`src/rtl/event_seq_pkg.sv`:
```
// rtl/event_seq_pkg.sv - shared state encodings and width helpers for the event handshake sequencer
package event_seq_pkg;

  typedef enum logic [2:0] {
    IDLE,
    ARM,
    FIRE,
    WAIT_E2,
    DONE
  } prod_state_e;

  typedef enum logic [1:0] {
    C_IDLE,
    C_WAIT,
    C_ACK
  } cons_state_e;

  function automatic int round_w(input int rounds);
    return $clog2(rounds + 1);
  endfunction

  // The delay counter holds ACK_DELAY-2 at most; keep at least one bit.
  function automatic int dly_w(input int ack_delay);
    return (ack_delay <= 2) ? 1 : $clog2(ack_delay);
  endfunction

endpackage

```
`src/rtl/event_seq_chan.sv`:
```
// rtl/event_seq_chan.sv - one channel: producer/consumer FSMs, value v and strobe register
module event_seq_chan
  import event_seq_pkg::*;
#(
  parameter int DATA_W    = 8,
  parameter int ROUNDS    = 3,
  parameter int ACK_DELAY = 1
) (
  input  logic              clk,
  input  logic              rst_n,
  input  logic              start_i,
  input  logic              abort_i,
  input  logic              en_i,
  output logic              e1_o,
  output logic              e2_o,
  output logic              strobe_vld_o,
  output logic [DATA_W-1:0] strobe_val_o,
  output logic              complete_o
);

  localparam int RW = round_w(ROUNDS);
  localparam int DW = dly_w(ACK_DELAY);
  localparam logic [RW-1:0] ROUNDS_L = RW'(ROUNDS);
  localparam logic [DW-1:0] DLY_LOAD = (ACK_DELAY >= 2) ? DW'(ACK_DELAY - 2) : '0;

  prod_state_e       p_state_q, p_state_d;
  cons_state_e       c_state_q, c_state_d;
  logic [RW-1:0]     rounds_q, rounds_d;
  logic [DW-1:0]     cnt_q, cnt_d;
  logic              en_q, en_d;
  logic [DATA_W-1:0] v_q, v_d;
  logic              strobe_vld_q, strobe_vld_d;
  logic [DATA_W-1:0] strobe_val_q, strobe_val_d;
  logic              last_round;

  assign last_round = (rounds_q == ROUNDS_L);

  always_ff @(posedge clk or negedge rst_n) begin
    if (!rst_n) begin
      p_state_q    <= IDLE;
      c_state_q    <= C_IDLE;
      rounds_q     <= '0;
      cnt_q        <= '0;
      en_q         <= 1'b0;
      v_q          <= '0;
      strobe_vld_q <= 1'b0;
      strobe_val_q <= '0;
    end else begin
      p_state_q    <= p_state_d;
      c_state_q    <= c_state_d;
      rounds_q     <= rounds_d;
      cnt_q        <= cnt_d;
      en_q         <= en_d;
      v_q          <= v_d;
      strobe_vld_q <= strobe_vld_d;
      strobe_val_q <= strobe_val_d;
    end
  end

  always_comb begin
    p_state_d    = p_state_q;
    c_state_d    = c_state_q;
    rounds_d     = rounds_q;
    cnt_d        = cnt_q;
    en_d         = en_q;
    v_d          = v_q;
    strobe_vld_d = 1'b0;
    strobe_val_d = strobe_val_q;

    if (start_i) begin
      en_d      = en_i;
      rounds_d  = '0;
      c_state_d = C_IDLE;
      if (en_i) begin
        p_state_d = ARM;
        v_d       = '0;
      end else begin
        p_state_d = IDLE;
      end
    end else begin
      // The consumer's update lands even in an aborted e1 cycle; only the pulses are cancelled.
      if (p_state_q == FIRE) begin
        v_d = v_q + DATA_W'(1);
      end
      if (abort_i) begin
        p_state_d = IDLE;
        c_state_d = C_IDLE;
      end else begin
        case (p_state_q)
          ARM: p_state_d = FIRE;
          FIRE: begin
            p_state_d    = WAIT_E2;
            rounds_d     = rounds_q + RW'(1);
            strobe_vld_d = 1'b1;
            strobe_val_d = v_q + DATA_W'(1);
          end
          WAIT_E2: begin
            if (c_state_q == C_ACK) begin
              p_state_d = last_round ? DONE : FIRE;
            end
          end
          default: ;
        endcase

        case (c_state_q)
          C_IDLE: begin
            if (p_state_q == FIRE) begin
              if (ACK_DELAY == 1) begin
                c_state_d = C_ACK;
              end else begin
                c_state_d = C_WAIT;
                cnt_d     = DLY_LOAD;
              end
            end
          end
          C_WAIT: begin
            if (cnt_q == '0) begin
              c_state_d = C_ACK;
            end else begin
              cnt_d = cnt_q - DW'(1);
            end
          end
          default: c_state_d = C_IDLE;
        endcase
      end
    end
  end

  assign e1_o         = (p_state_q == FIRE);
  assign e2_o         = (c_state_q == C_ACK);
  assign strobe_vld_o = strobe_vld_q;
  assign strobe_val_o = strobe_val_q;
  // Reports completion one cycle early so the top can raise done_o as the last e2 ends.
  assign complete_o   = ~en_q | (p_state_q == DONE) |
                        ((p_state_q == WAIT_E2) & (c_state_q == C_ACK) & last_round);

endmodule

```
`src/rtl/event_handshake_seq.sv`:
```
// rtl/event_handshake_seq.sv - multi-channel event handshake sequencer top; EVT_STROBE_LOG_EN enables $strobe logging
module event_handshake_seq
  import event_seq_pkg::*;
#(
  parameter int NUM_CH    = 2,
  parameter int DATA_W    = 8,
  parameter int ROUNDS    = 3,
  parameter int ACK_DELAY = 1
) (
  input  logic                     clk,
  input  logic                     rst_n,
  input  logic                     start_i,
  input  logic                     abort_i,
  input  logic [NUM_CH-1:0]        ch_en_i,
  output logic [NUM_CH-1:0]        e1_o,
  output logic [NUM_CH-1:0]        e2_o,
  output logic [NUM_CH-1:0]        strobe_vld_o,
  output logic [NUM_CH*DATA_W-1:0] strobe_val_o,
  output logic                     busy_o,
  output logic                     done_o
);

  logic              busy_q, busy_d;
  logic              done_q, done_d;
  logic              accept;
  logic              abort_act;
  logic              all_complete;
  logic [NUM_CH-1:0] complete;

  assign accept       = start_i & ~busy_q & ~abort_i;
  assign abort_act    = abort_i & busy_q;
  assign all_complete = &complete;

  always_ff @(posedge clk or negedge rst_n) begin
    if (!rst_n) begin
      busy_q <= 1'b0;
      done_q <= 1'b0;
    end else begin
      busy_q <= busy_d;
      done_q <= done_d;
    end
  end

  always_comb begin
    busy_d = busy_q;
    done_d = done_q;
    if (accept) begin
      busy_d = 1'b1;
      done_d = 1'b0;
    end else if (abort_act) begin
      busy_d = 1'b0;
      done_d = 1'b0;
    end else if (busy_q && all_complete) begin
      busy_d = 1'b0;
      done_d = 1'b1;
    end
  end

  for (genvar c = 0; c < NUM_CH; c++) begin : g_ch
    event_seq_chan #(
      .DATA_W   (DATA_W),
      .ROUNDS   (ROUNDS),
      .ACK_DELAY(ACK_DELAY)
    ) u_chan (
      .clk         (clk),
      .rst_n       (rst_n),
      .start_i     (accept),
      .abort_i     (abort_act),
      .en_i        (ch_en_i[c]),
      .e1_o        (e1_o[c]),
      .e2_o        (e2_o[c]),
      .strobe_vld_o(strobe_vld_o[c]),
      .strobe_val_o(strobe_val_o[c*DATA_W +: DATA_W]),
      .complete_o  (complete[c])
    );

`ifdef EVT_STROBE_LOG_EN
    always @(posedge clk) begin
      if (e1_o[c]) $strobe("ch%0d v = %0d", c, strobe_val_o[c*DATA_W +: DATA_W]);
    end
`endif
  end

`ifdef EVT_STROBE_LOG_EN
  logic done_prev_q;
  always @(posedge clk) begin
    done_prev_q <= done_q;
    if (done_q && !done_prev_q) $write("*-* All Finished *-*\n");
  end
`endif

  assign busy_o = busy_q;
  assign done_o = done_q;

endmodule

```
`config.mk`:
```
export PLATFORM = ihp-sg13g2
export DESIGN_NAME = event_handshake_seq
export DESIGN_NICKNAME = d
export VERILOG_FILES = /design/src/rtl/event_seq_pkg.sv /design/src/rtl/event_seq_chan.sv /design/src/rtl/event_handshake_seq.sv
export SDC_FILE = /design/constraint.sdc
export NUM_CORES = 1
export LEC_CHECK = 0
export BUFFER_PORTS_ARGS = -buffer_cell sg13g2_buf_2
export CAP_MARGIN = 25
export CORE_MARGIN = 20
export CORE_UTILIZATION = 61
export CTS_BUF_LIST = sg13g2_buf_16
export CTS_CLUSTER_SIZE = 6
export DETAILED_ROUTE_END_ITERATION = 10
export GPL_TIMING_DRIVEN = 1
export PLACE_DENSITY = 0.86
export RECOVER_POWER = 50
export SLEW_MARGIN = 25
export SYNTH_ARGS = -nofsm -noshare
export SYNTH_HDL_FRONTEND = slang
export SYNTH_SLANG_ARGS = --single-unit
```
`constraint.sdc`:
```
create_clock -name clk -period 3 [get_ports clk]
set_input_delay 0.45 -clock clk [delete_from_list [all_inputs] [get_ports clk]]
set_output_delay 0.45 -clock clk [all_outputs]
set_load 0.05 [all_outputs]
```
==> results.cfg, run 1 <==
[critical_path]
r2r_setup_slack_ns = 1.61
endpoint_kind = flop
slowest_stage = o21ai_1
cp_cell_sequence = buf_1, nand2b_1, o21ai_1, or2_1, buf_1, nand2_1, o21ai_1
regToRegEndpoint = g_ch[0].u_chan.strobe_val_o[4]
cp_max_fo = 8
reg2reg_depth = 5
worstPathRequired_ns = 3.03
start_kind = input pin
cp_top_family = simple AND/OR/NAND/NOR gates
cp_num_buf_inv = 2
cpPeakStageDelay_ns = 0.37
path_class = in2reg
r2r_start = busy_o
critical_path_arrival_ns = 1.68

[cells_and_area]
nets = 298
fin_area_um2 = 4980
final_common_cell = dfrbpq_1
stdcell_count = 296
num_antenna_cells = 0
layout-drive-gt1-share = 0.0811
nFillCells = 287
final_core_util = 0.743
layout_common_cells = 50 x dfrbpq_1, 43 x o21ai_1, 41 x buf_1
area_growth_pct = 13.2

[synthesis]
yosysUniqueCellTypes = 31
syn_area_per_cell_um2 = 17.5
netlist_area_um2 = 4400
ys_seq_area_frac = 0.556
syn_inst = 251
synth_nets = 257
synth-warning-count = 1
ys_ff_latch = 50

[power_and_ir_drop]
ir_worst_vdd_uv = 2720
internal-power_mw = 1.74
powerDensity_nw_per_um2 = 477
power.share.clock = 0.268
p_sw_mw = 0.631
switching_share = 0.266
p_leak_nw = 142
comb_power_share = 0.217
seqPwrFrac = 0.515

[drt]
ant_nets = 0
drc = 0
wl_um = 7140
dr.pass1.iters = 4
num_vias = 1833
drtIter0Drc = 142
drt-vias-per-instance = 6.19
wire_per_inst_um = 24.1

[floorplan]
start_util = 0.656
core_area_um2 = 6710
dieArea_um2 = 15600
num_tap_cells = 0
die_w_um = 125
fp.dieH_um = 125
rows = 21
ios = 30

[place]
placedCellCount = 281
dp_hpwl_um = 5160
dpl_worst_slack_ns = 1.30
portBuffers = 29
place_area_um2 = 4580
gp_congestion = 0.482

[clock_network]
cts_buffers = 9
clk_latency_ns = 0.16
htree_levels = 3
cts_resized = 0
cts-root-buf = buf_16
cts_hold_buf = 0
clockBufferDepth = 2
cts.sinks = 50
tritoncts = done
clk_pin_slew_ns = 0.02
cts_setup_buffers = 0

[hold_path]
min_path_type = reg2reg
min_to = g_ch[1].u_chan.c_state_q[1]
whs_path_depth = 1
min_from = g_ch[1].u_chan.c_state_q[1]

[timing]
rsz0062_at_grt = false
finalCritPeriodShare = 0.551
slew_violations = 0
max_freq_mhz = 605
hold_violations = 0
clock-skew-final_ns = 0.00103
relSlewSlack = 0.830
setup_viol = 0
final.setup.tns_ns = 0
setup_slack_ns = 1.35
fin_crit_ns = 1.65
drv_fanout = 0
worst_pin_slew_ns = 0.426

[grt]
grt_max_degree = 9
antenna_found_initial = 0
grt_pass1_wl_um = 11500
grt_usage = 0.0641
grt_overflow = 0
grt_pass1_vias = 1838

[flow_run]
maxCapViolations = 0

[run_status]
outcome = complete, no violations
per-layer routing:
layer	track usage	wire length [µm]
Metal2	0.182	4250
Metal3	0.0866	2740
Metal4	0	146
Metal5	0	0
Yosys cell counts:
library cell  count  area share
dfrbpq_1         50        0.56
o21ai_1          43       0.089
nand2_1          34       0.056
inv_1            14       0.017
nor3_1           13       0.027
xnor2_1          11       0.036
a21oi_1          10       0.021
nor2_1           10       0.016
xor2_1            7       0.023
a21o_1            6       0.017
and2_1            6       0.012
buf_1             6      0.0099
buf_2             4      0.0082
buf_8             4       0.021
nand3_1           3      0.0062
nor4_1            3      0.0074
or2_1             3      0.0062
a22oi_1           2      0.0049
and3_2            2      0.0058
and4_2            2      0.0074
buf_4             2      0.0066
mux2_1            2      0.0082
nand2_2           2      0.0049
nand2b_1          2      0.0041
nand4_1           2      0.0049
nor2_2            2      0.0049
nor2b_1           2      0.0041
mux2_2            1      0.0045
nand3b_1          1      0.0029
nor2b_2           1      0.0029
or3_1             1      0.0029
state kept, by name (all words and copies together) (netlist names):
name                      cells
busy_o                        1
g_ch.u_chan.p_state_q         6
g_ch.u_chan.en_q              2
g_ch.u_chan.c_state_q         2
g_ch.u_chan.rounds_q          4
g_ch.u_chan.strobe_vld_o      2
done_o                        1
g_ch.u_chan.v_q              16
g_ch.u_chan.strobe_val_o     16
power by group through the flow:
stage                     Sequential (mW)  Combinational (mW)  Clock [mW]
after floorplan                      1.29               0.365           0
after global placement               1.22               0.509           0
after detailed placement             1.23               0.527           0
after CTS                            1.22               0.534       0.644
after global routing                 1.24               0.561       0.664
final                                1.22               0.516       0.636
stage by stage:
stage                     power, mW  hold WS [ns]
after detailed placement       1.76         0.269
final                          2.37         0.266
after global placement         1.73         0.272
after CTS                      2.40         0.277
after floorplan                1.65         0.241
after global routing           2.46         0.283
cells by family after synthesis:
| family | share of synthesized area |
|---|---|
| muxes | 0.0128 |
| xor gates and xnor gates | 0.0594 |
| buffers and inverters | 0.0635 |
| and+or+nand+nor | 0.176 |
| AOI/OAI and AO/OA | 0.131 |
| DFF | 0.556 |
area by class of cell:
type | count | area [µm²] | area share
Inverter | 14 | 76.2 | 0.0153
Timing Repair Buffer | 46 | 343 | 0.0688
Sequential cell | 50 | 2450 | 0.492
Multi-Input combinational cell | 171 | 1670 | 0.336
Clock buffer | 9 | 408 | 0.0819
Clock inverter | 6 | 32.7 | 0.00655
how the worst max path moves through the flow:
stage                     depth (start not counted)    start  slack [ns]                             end
after CTS                                         7  abort_i        1.40  g_ch[0].u_chan.strobe_val_o[4]
after global placement                            7  abort_i        1.36  g_ch[0].u_chan.strobe_val_o[4]
final                                             7  abort_i        1.35  g_ch[0].u_chan.strobe_val_o[4]
after floorplan                                   5  abort_i        1.74           g_ch[1].u_chan.v_q[3]
after global routing                              7  abort_i        1.28  g_ch[0].u_chan.strobe_val_o[4]
after detailed placement                          7  abort_i        1.30  g_ch[0].u_chan.strobe_val_o[4]
No activity file was read; power rests on OpenSTA's default activity.
==> inputs of run 2 (changes only) <==
- ABC_AREA: not set -> 1
- CORE_UTILIZATION: 61 -> 51
- PLACE_DENSITY: 0.86 -> 0.77
- clock period: 3 -> 1.47 ns (I/O delays scaled with it)
==> run 2 against run 1 <==
Compared with the run above: non-clock buffer count decreased by 4; clock skew rose by 0.0015 ns; largest power group unchanged; combinational power rose to 2.8 times the previous value; sequential share of layout area increased by 1.4 points; largest cell class unchanged; synthesized cell count up 0.40%.
==> results.cfg, run 2 <==
[hold_path]
whs_path_depth = 4
min_path_type = in2reg

[synthesis]
synth-xor-area-share = 0.0176
ys_top_cells_by_area = dfrbpq_1 59%, nand2_1 9.0%, o21ai_1 7.5%, inv_1 4.2%, nand3_1 3.5%
ys.flop_type = dfrbpq_1
synth_mux_area_frac = 0.0132
yosys.area.top_type = dfrbpq_1
ys_seq_area_frac = 0.592
syn_area_per_cell_um2 = 16.4
yosysMostFrequentCell = nand2_1
yosysUniqueCellTypes = 20
netlist_area_um2 = 4140
synth-warning-count = 1
synth_comb_area_leader = simple AND/OR/NAND/NOR gates
synth_top_area_share = 0.592
synthSimpleGateAreaFrac = 0.212
ys_ff_latch = 50
synth_compound_area_frac = 0.101
synth_nets = 258
syn_inst = 252
synthTopCellsByCount = 51 x nand2_1, 50 x dfrbpq_1, 34 x o21ai_1

[cells_and_area]
fin_area_um2 = 4840
num_antenna_cells = 0
area_growth_pct = 17.1
nets = 304
layout-drive-gt1-share = 0.0960
final_core_util = 0.620
final_common_cell = nand2_1
layout_common_cells = 51 x nand2_1, 50 x dfrbpq_1, 38 x inv_1

[drt]
drt-vias-per-instance = 5.89
drtIter0Drc = 75
drc = 0
ant_nets = 0
dr.pass1.iters = 4
num_vias = 1780
wl_um = 6960
wire_per_inst_um = 23.0

[flow_run]
maxCapViolations = 0

[timing]
slew_violations = 0
drv_fanout = 0
worst_pin_slew_ns = 0.233
setup_viol = 0
setup_slack_ns = 0.267
rsz0062_at_grt = false
max_freq_mhz = 832
clock-skew-final_ns = 0.00252
finalCritPeriodShare = 0.818
fin_crit_ns = 1.20
final.setup.tns_ns = 0
hold_violations = 0
relSlewSlack = 0.907

[floorplan]
dieArea_um2 = 16900
ios = 30
start_util = 0.530
core_area_um2 = 7800
rows = 23
fp.dieH_um = 130
die_w_um = 130
num_tap_cells = 0

[clock_network]
cts_hold_buf = 0
cts_resized = 0
cts_buffers = 9
htree_levels = 3
clockBufferDepth = 2
tritoncts = done
cts.sinks = 50
cts_setup_buffers = 0
clk_latency_ns = 0.16
clk_pin_slew_ns = 0.02
cts-root-buf = buf_16

[critical_path]
start_kind = flop
endpoint_kind = flop
worstPathRequired_ns = 1.50
path_class = reg2reg
reg2reg_depth = 8
critical_path_arrival_ns = 1.24
cp_max_fo = 5

[power_and_ir_drop]
powerDensity_nw_per_um2 = 1130
total_power_mw = 5.48
ir_worst_vdd_uv = 6580
p_leak_nw = 213

[place]
portBuffers = 29
dpl_worst_slack_ns = 0.240
place_area_um2 = 4440
gp_congestion = 0.509
dp_hpwl_um = 5280

[grt]
grt_overflow = 0
grtUsagemetal2 = 0.159
antenna_found_initial = 0
grt_usage = 0.0585
grt_max_degree = 9
use_metal3 = 0.0851
busiest_layer = Metal2
grt_pass1_vias = 1784
grt_pass1_wl_um = 11200
grt_use_metal4 = 0

[run_status]
outcome = complete, no violations
[run 2: changes by cell type in the layout (fill, tap and decap cells not counted), sizes merged, moves of 4 or more]
cell,before,now
nand3b,1,5
a21o,6,0
xnor2,11,2
nor3,13,7
nand2,36,53
nand3,3,16
and2,6,0
buf,55,51
xor2,7,3
nor2,12,19
inv,20,43
o21ai,43,34
[run 2: cell families after synthesis]
| group | Yosys count |
|---|---|
| flops | 50 |
| mux | 3 |
| buf+inv | 44 |
| xor+xnor | 5 |
| compound gates | 46 |
| simple gates | 104 |
[run 2: final cells by class]
class	count	area (µm²)
Timing Repair Buffer	42	318
Inverter	37	210
Clock inverter	6	32.7
Fill cell	403	2960
Sequential cell	50	2450
Multi-Input combinational cell	158	1420
Clock buffer	9	408
[run 2: per-layer routing]
| layer | up-vias | routed length (µm) |
|---|---|---|
| Metal2 | 799 | 3830 |
| Metal3 | 34 | 2960 |
| Metal1 | 947 | - |
| Metal5 | - | 0 |
| Metal4 | 0 | 170 |
[run 2: stage by stage]
step           hold WS [ns]  instances
6_report              0.285        302
3_5_place_dp          0.282        287
2_1_floorplan         0.255        252
5_1_grt               0.277        302
4_1_cts               0.267        302
3_3_place_gp          0.278        287
[run 2: report_power, final]
group | switching (mW) | total [mW] | internal [mW]
clock | 0.405 | 1.31 | 0.901
combinational | 1.03 | 1.43 | 0.398
sequential | 0.207 | 2.75 | 2.54
total | 1.64 | 5.48 | 3.84
[run 2: critical path, cell delays in order (launching register included)]
cell and delay, ns:
dfrbpq_1 0.18, inv_1 0.07, nand3b_1 0.23, buf_1 0.16, nand2_1 0.11, inv_1 0.09
o21ai_1 0.08, nand3_1 0.11, o21ai_1 0.05
[run 2: final timing paths]
check,slack (ns),from,end
setup / recovery,0.27,busy_o,g_ch[0].u_chan.p_state_q[1]
hold / removal,0.28,abort_i,busy_o
setup reg to reg,0.27,busy_o,g_ch[0].u_chan.p_state_q[1]
hold reg to reg,0.29,g_ch[0].u_chan.c_state_q[1],g_ch[0].u_chan.c_state_q[1]
max in group asynchronous,0.60,rst_n,g_ch[0].u_chan.rounds_q[0]
min in group asynchronous,0.39,rst_n,busy_o
==> inputs of run 3 (changes only) <==
- clock period: 1.47 -> 1 ns (I/O delays scaled with it)
==> run 3 against run 2 <==
Compared with the run above: core utilization increased by 6.2 points; non-clock buffer count increased by 44; die area unchanged; clock power increased by 47%; critical path type unchanged; largest cell class unchanged.
==> results.cfg, run 3 (synthesis results as in run 2) <==
[timing]
drv_fanout = 0
relSlewSlack = 0.902
max_freq_mhz = 1010
rsz0062_at_grt = true
clock-skew-final_ns = 0.00196
holdWs_ns = 0.200
final.setup.tns_ns = 0
worst_pin_slew_ns = 0.245
setup_slack_ns = 0.00783
hold_violations = 0
slew_violations = 0
setup_viol = 0
finalCritPeriodShare = 0.992
fin_crit_ns = 0.992

[drt]
wl_metal4_um = 187
wl_metal3_um = 3110
drt-vias-per-instance = 5.75
top_layer_used = Metal4
ant_nets = 0
wl_um = 7430
dr.pass1.iters = 4
num_vias = 1989
wire_per_inst_um = 21.5
drtIter0Drc = 70
drc = 0
drt-metal2-wl_um = 4140

[cells_and_area]
area_growth_pct = 28.7
num_antenna_cells = 0
nets = 348
regArea_um2 = 2460
layout-drive-gt1-share = 0.234
multiInputGateArea_um2 = 1470
nFillCells = 355
final_common_cell = buf_1
layout_common_cells = 50 x buf_1, 44 x dfrbpq_1, 42 x nand2_1

[critical_path]
cp_common_cell = nand3_1
reg2reg_depth = 7
cpPeakStageDelay_ns = 0.19
start_kind = flop
r2r_setup_slack_ns = 0.008
r2r_start = g_ch[1].u_chan.v_q[1]
slowest_stage = nor3_2
cp_max_fo = 5
cp_cell_sequence = nand3_1, nor3_2, buf_1, inv_2, nand2_2, nand3_1, o21ai_1
worstPathRequired_ns = 1.03
critical_path_arrival_ns = 1.02
endpoint_kind = flop
path_class = reg2reg
regToRegEndpoint = g_ch[1].u_chan.strobe_val_o[5]

[power_and_ir_drop]
total_power_mw = 8.53
ir_worst_vdd_uv = 8860
p_leak_nw = 196
powerDensity_nw_per_um2 = 1600

[floorplan]
die_w_um = 130
num_tap_cells = 0
fp.dieH_um = 130
dieArea_um2 = 16900
core_area_um2 = 7800
start_util = 0.530
rows = 23
ios = 30

[clock_network]
cts-root-buf = buf_16
cts.sinks = 50
clk_latency_ns = 0.16
clk_pin_slew_ns = 0.02
tritoncts = done
cts_buffers = 9
htree_levels = 3
clockBufferDepth = 2

[run_status]
outcome = complete, no violations

[hold_path]
min_path_type = in2reg
whs_path_depth = 3
min_from = ch_en_i[0]
min_to = g_ch[0].u_chan.en_q

[grt]
grt_pass1_wl_um = 11500
grt_max_degree = 9
antenna_found_initial = 0
grt_overflow = 0
grt_usage = 0.0592
grt_pass1_vias = 1958

[place]
dpl_worst_slack_ns = -0.0260
dp_hpwl_um = 5390
gp_congestion = 0.516
portBuffers = 29

[flow_run]
maxCapViolations = 0
==> run 3: worst max path at each step <==
stage / startpoint / slack [ns] / cells after the start / to
floorplan: busy_o / 0.02 / 6 / g_ch[1].u_chan.strobe_val_o[1]
global placement: abort_i / 0.005 / 8 / g_ch[1].u_chan.v_q[6]
detailed placement: abort_i / -0.03 / 7 / g_ch[1].u_chan.strobe_val_o[3]
CTS: busy_o / 0.006 / 8 / g_ch[0].u_chan.p_state_q[1]
global route: g_ch[0].u_chan.v_q[2] / -0.06 / 7 / g_ch[0].u_chan.v_q[7]
finish: g_ch[1].u_chan.v_q[1] / 0.008 / 7 / g_ch[1].u_chan.strobe_val_o[5]
==> run 3: per-layer routing <==
layer	vias to the layer above	GRT usage
Metal1	1043	-
Metal5	-	0
Metal4	0	0
Metal3	44	0.0915
Metal2	902	0.153
==> run 3: what timing repair did <==
action	in CTS	in global routing
setup buffers	0	17
endpoints found under the setup margin	10	37
gates resized for setup	1	30
hold buffers	0	0
endpoints found under the hold margin	0	0
pin swaps	0	18
==> run 3: area by class of cell <==
type / instances / area share
clock buffer: 9 / 0.0767
clock inverter: 6 / 0.00614
inverter: 37 / 0.0436
multi-input combinational: 158 / 0.276
sequential: 50 / 0.462
timing repair buffer: 86 / 0.135
==> run 3: worst max-delay path: cells and delay by family, from the launching register on <==
family / cells / cell delay, ns
buffers and inverters: 2 / 0.15
flip-flops: 1 / 0.18
AO/OA/AOI/OAI: 1 / 0.10
AND/OR/NAND/NOR: 4 / 0.43
==> run 3: per-stage QoR <==
stage,util,cell area (µm²),instances
2_1_floorplan,-,4140,252
3_3_place_gp,0.598,4670,315
3_5_place_dp,0.598,4670,315
4_1_cts,0.655,5110,330
5_1_grt,0.682,5320,346
6_report,0.682,5320,346
==> run 3: where the power goes <==
| part | switching, mW | internal [mW] | total, mW |
|---|---|---|---|
| clock | 0.592 | 1.33 | 1.92 |
| sequential | 0.267 | 3.75 | 4.02 |
| combinational | 1.69 | 0.908 | 2.60 |
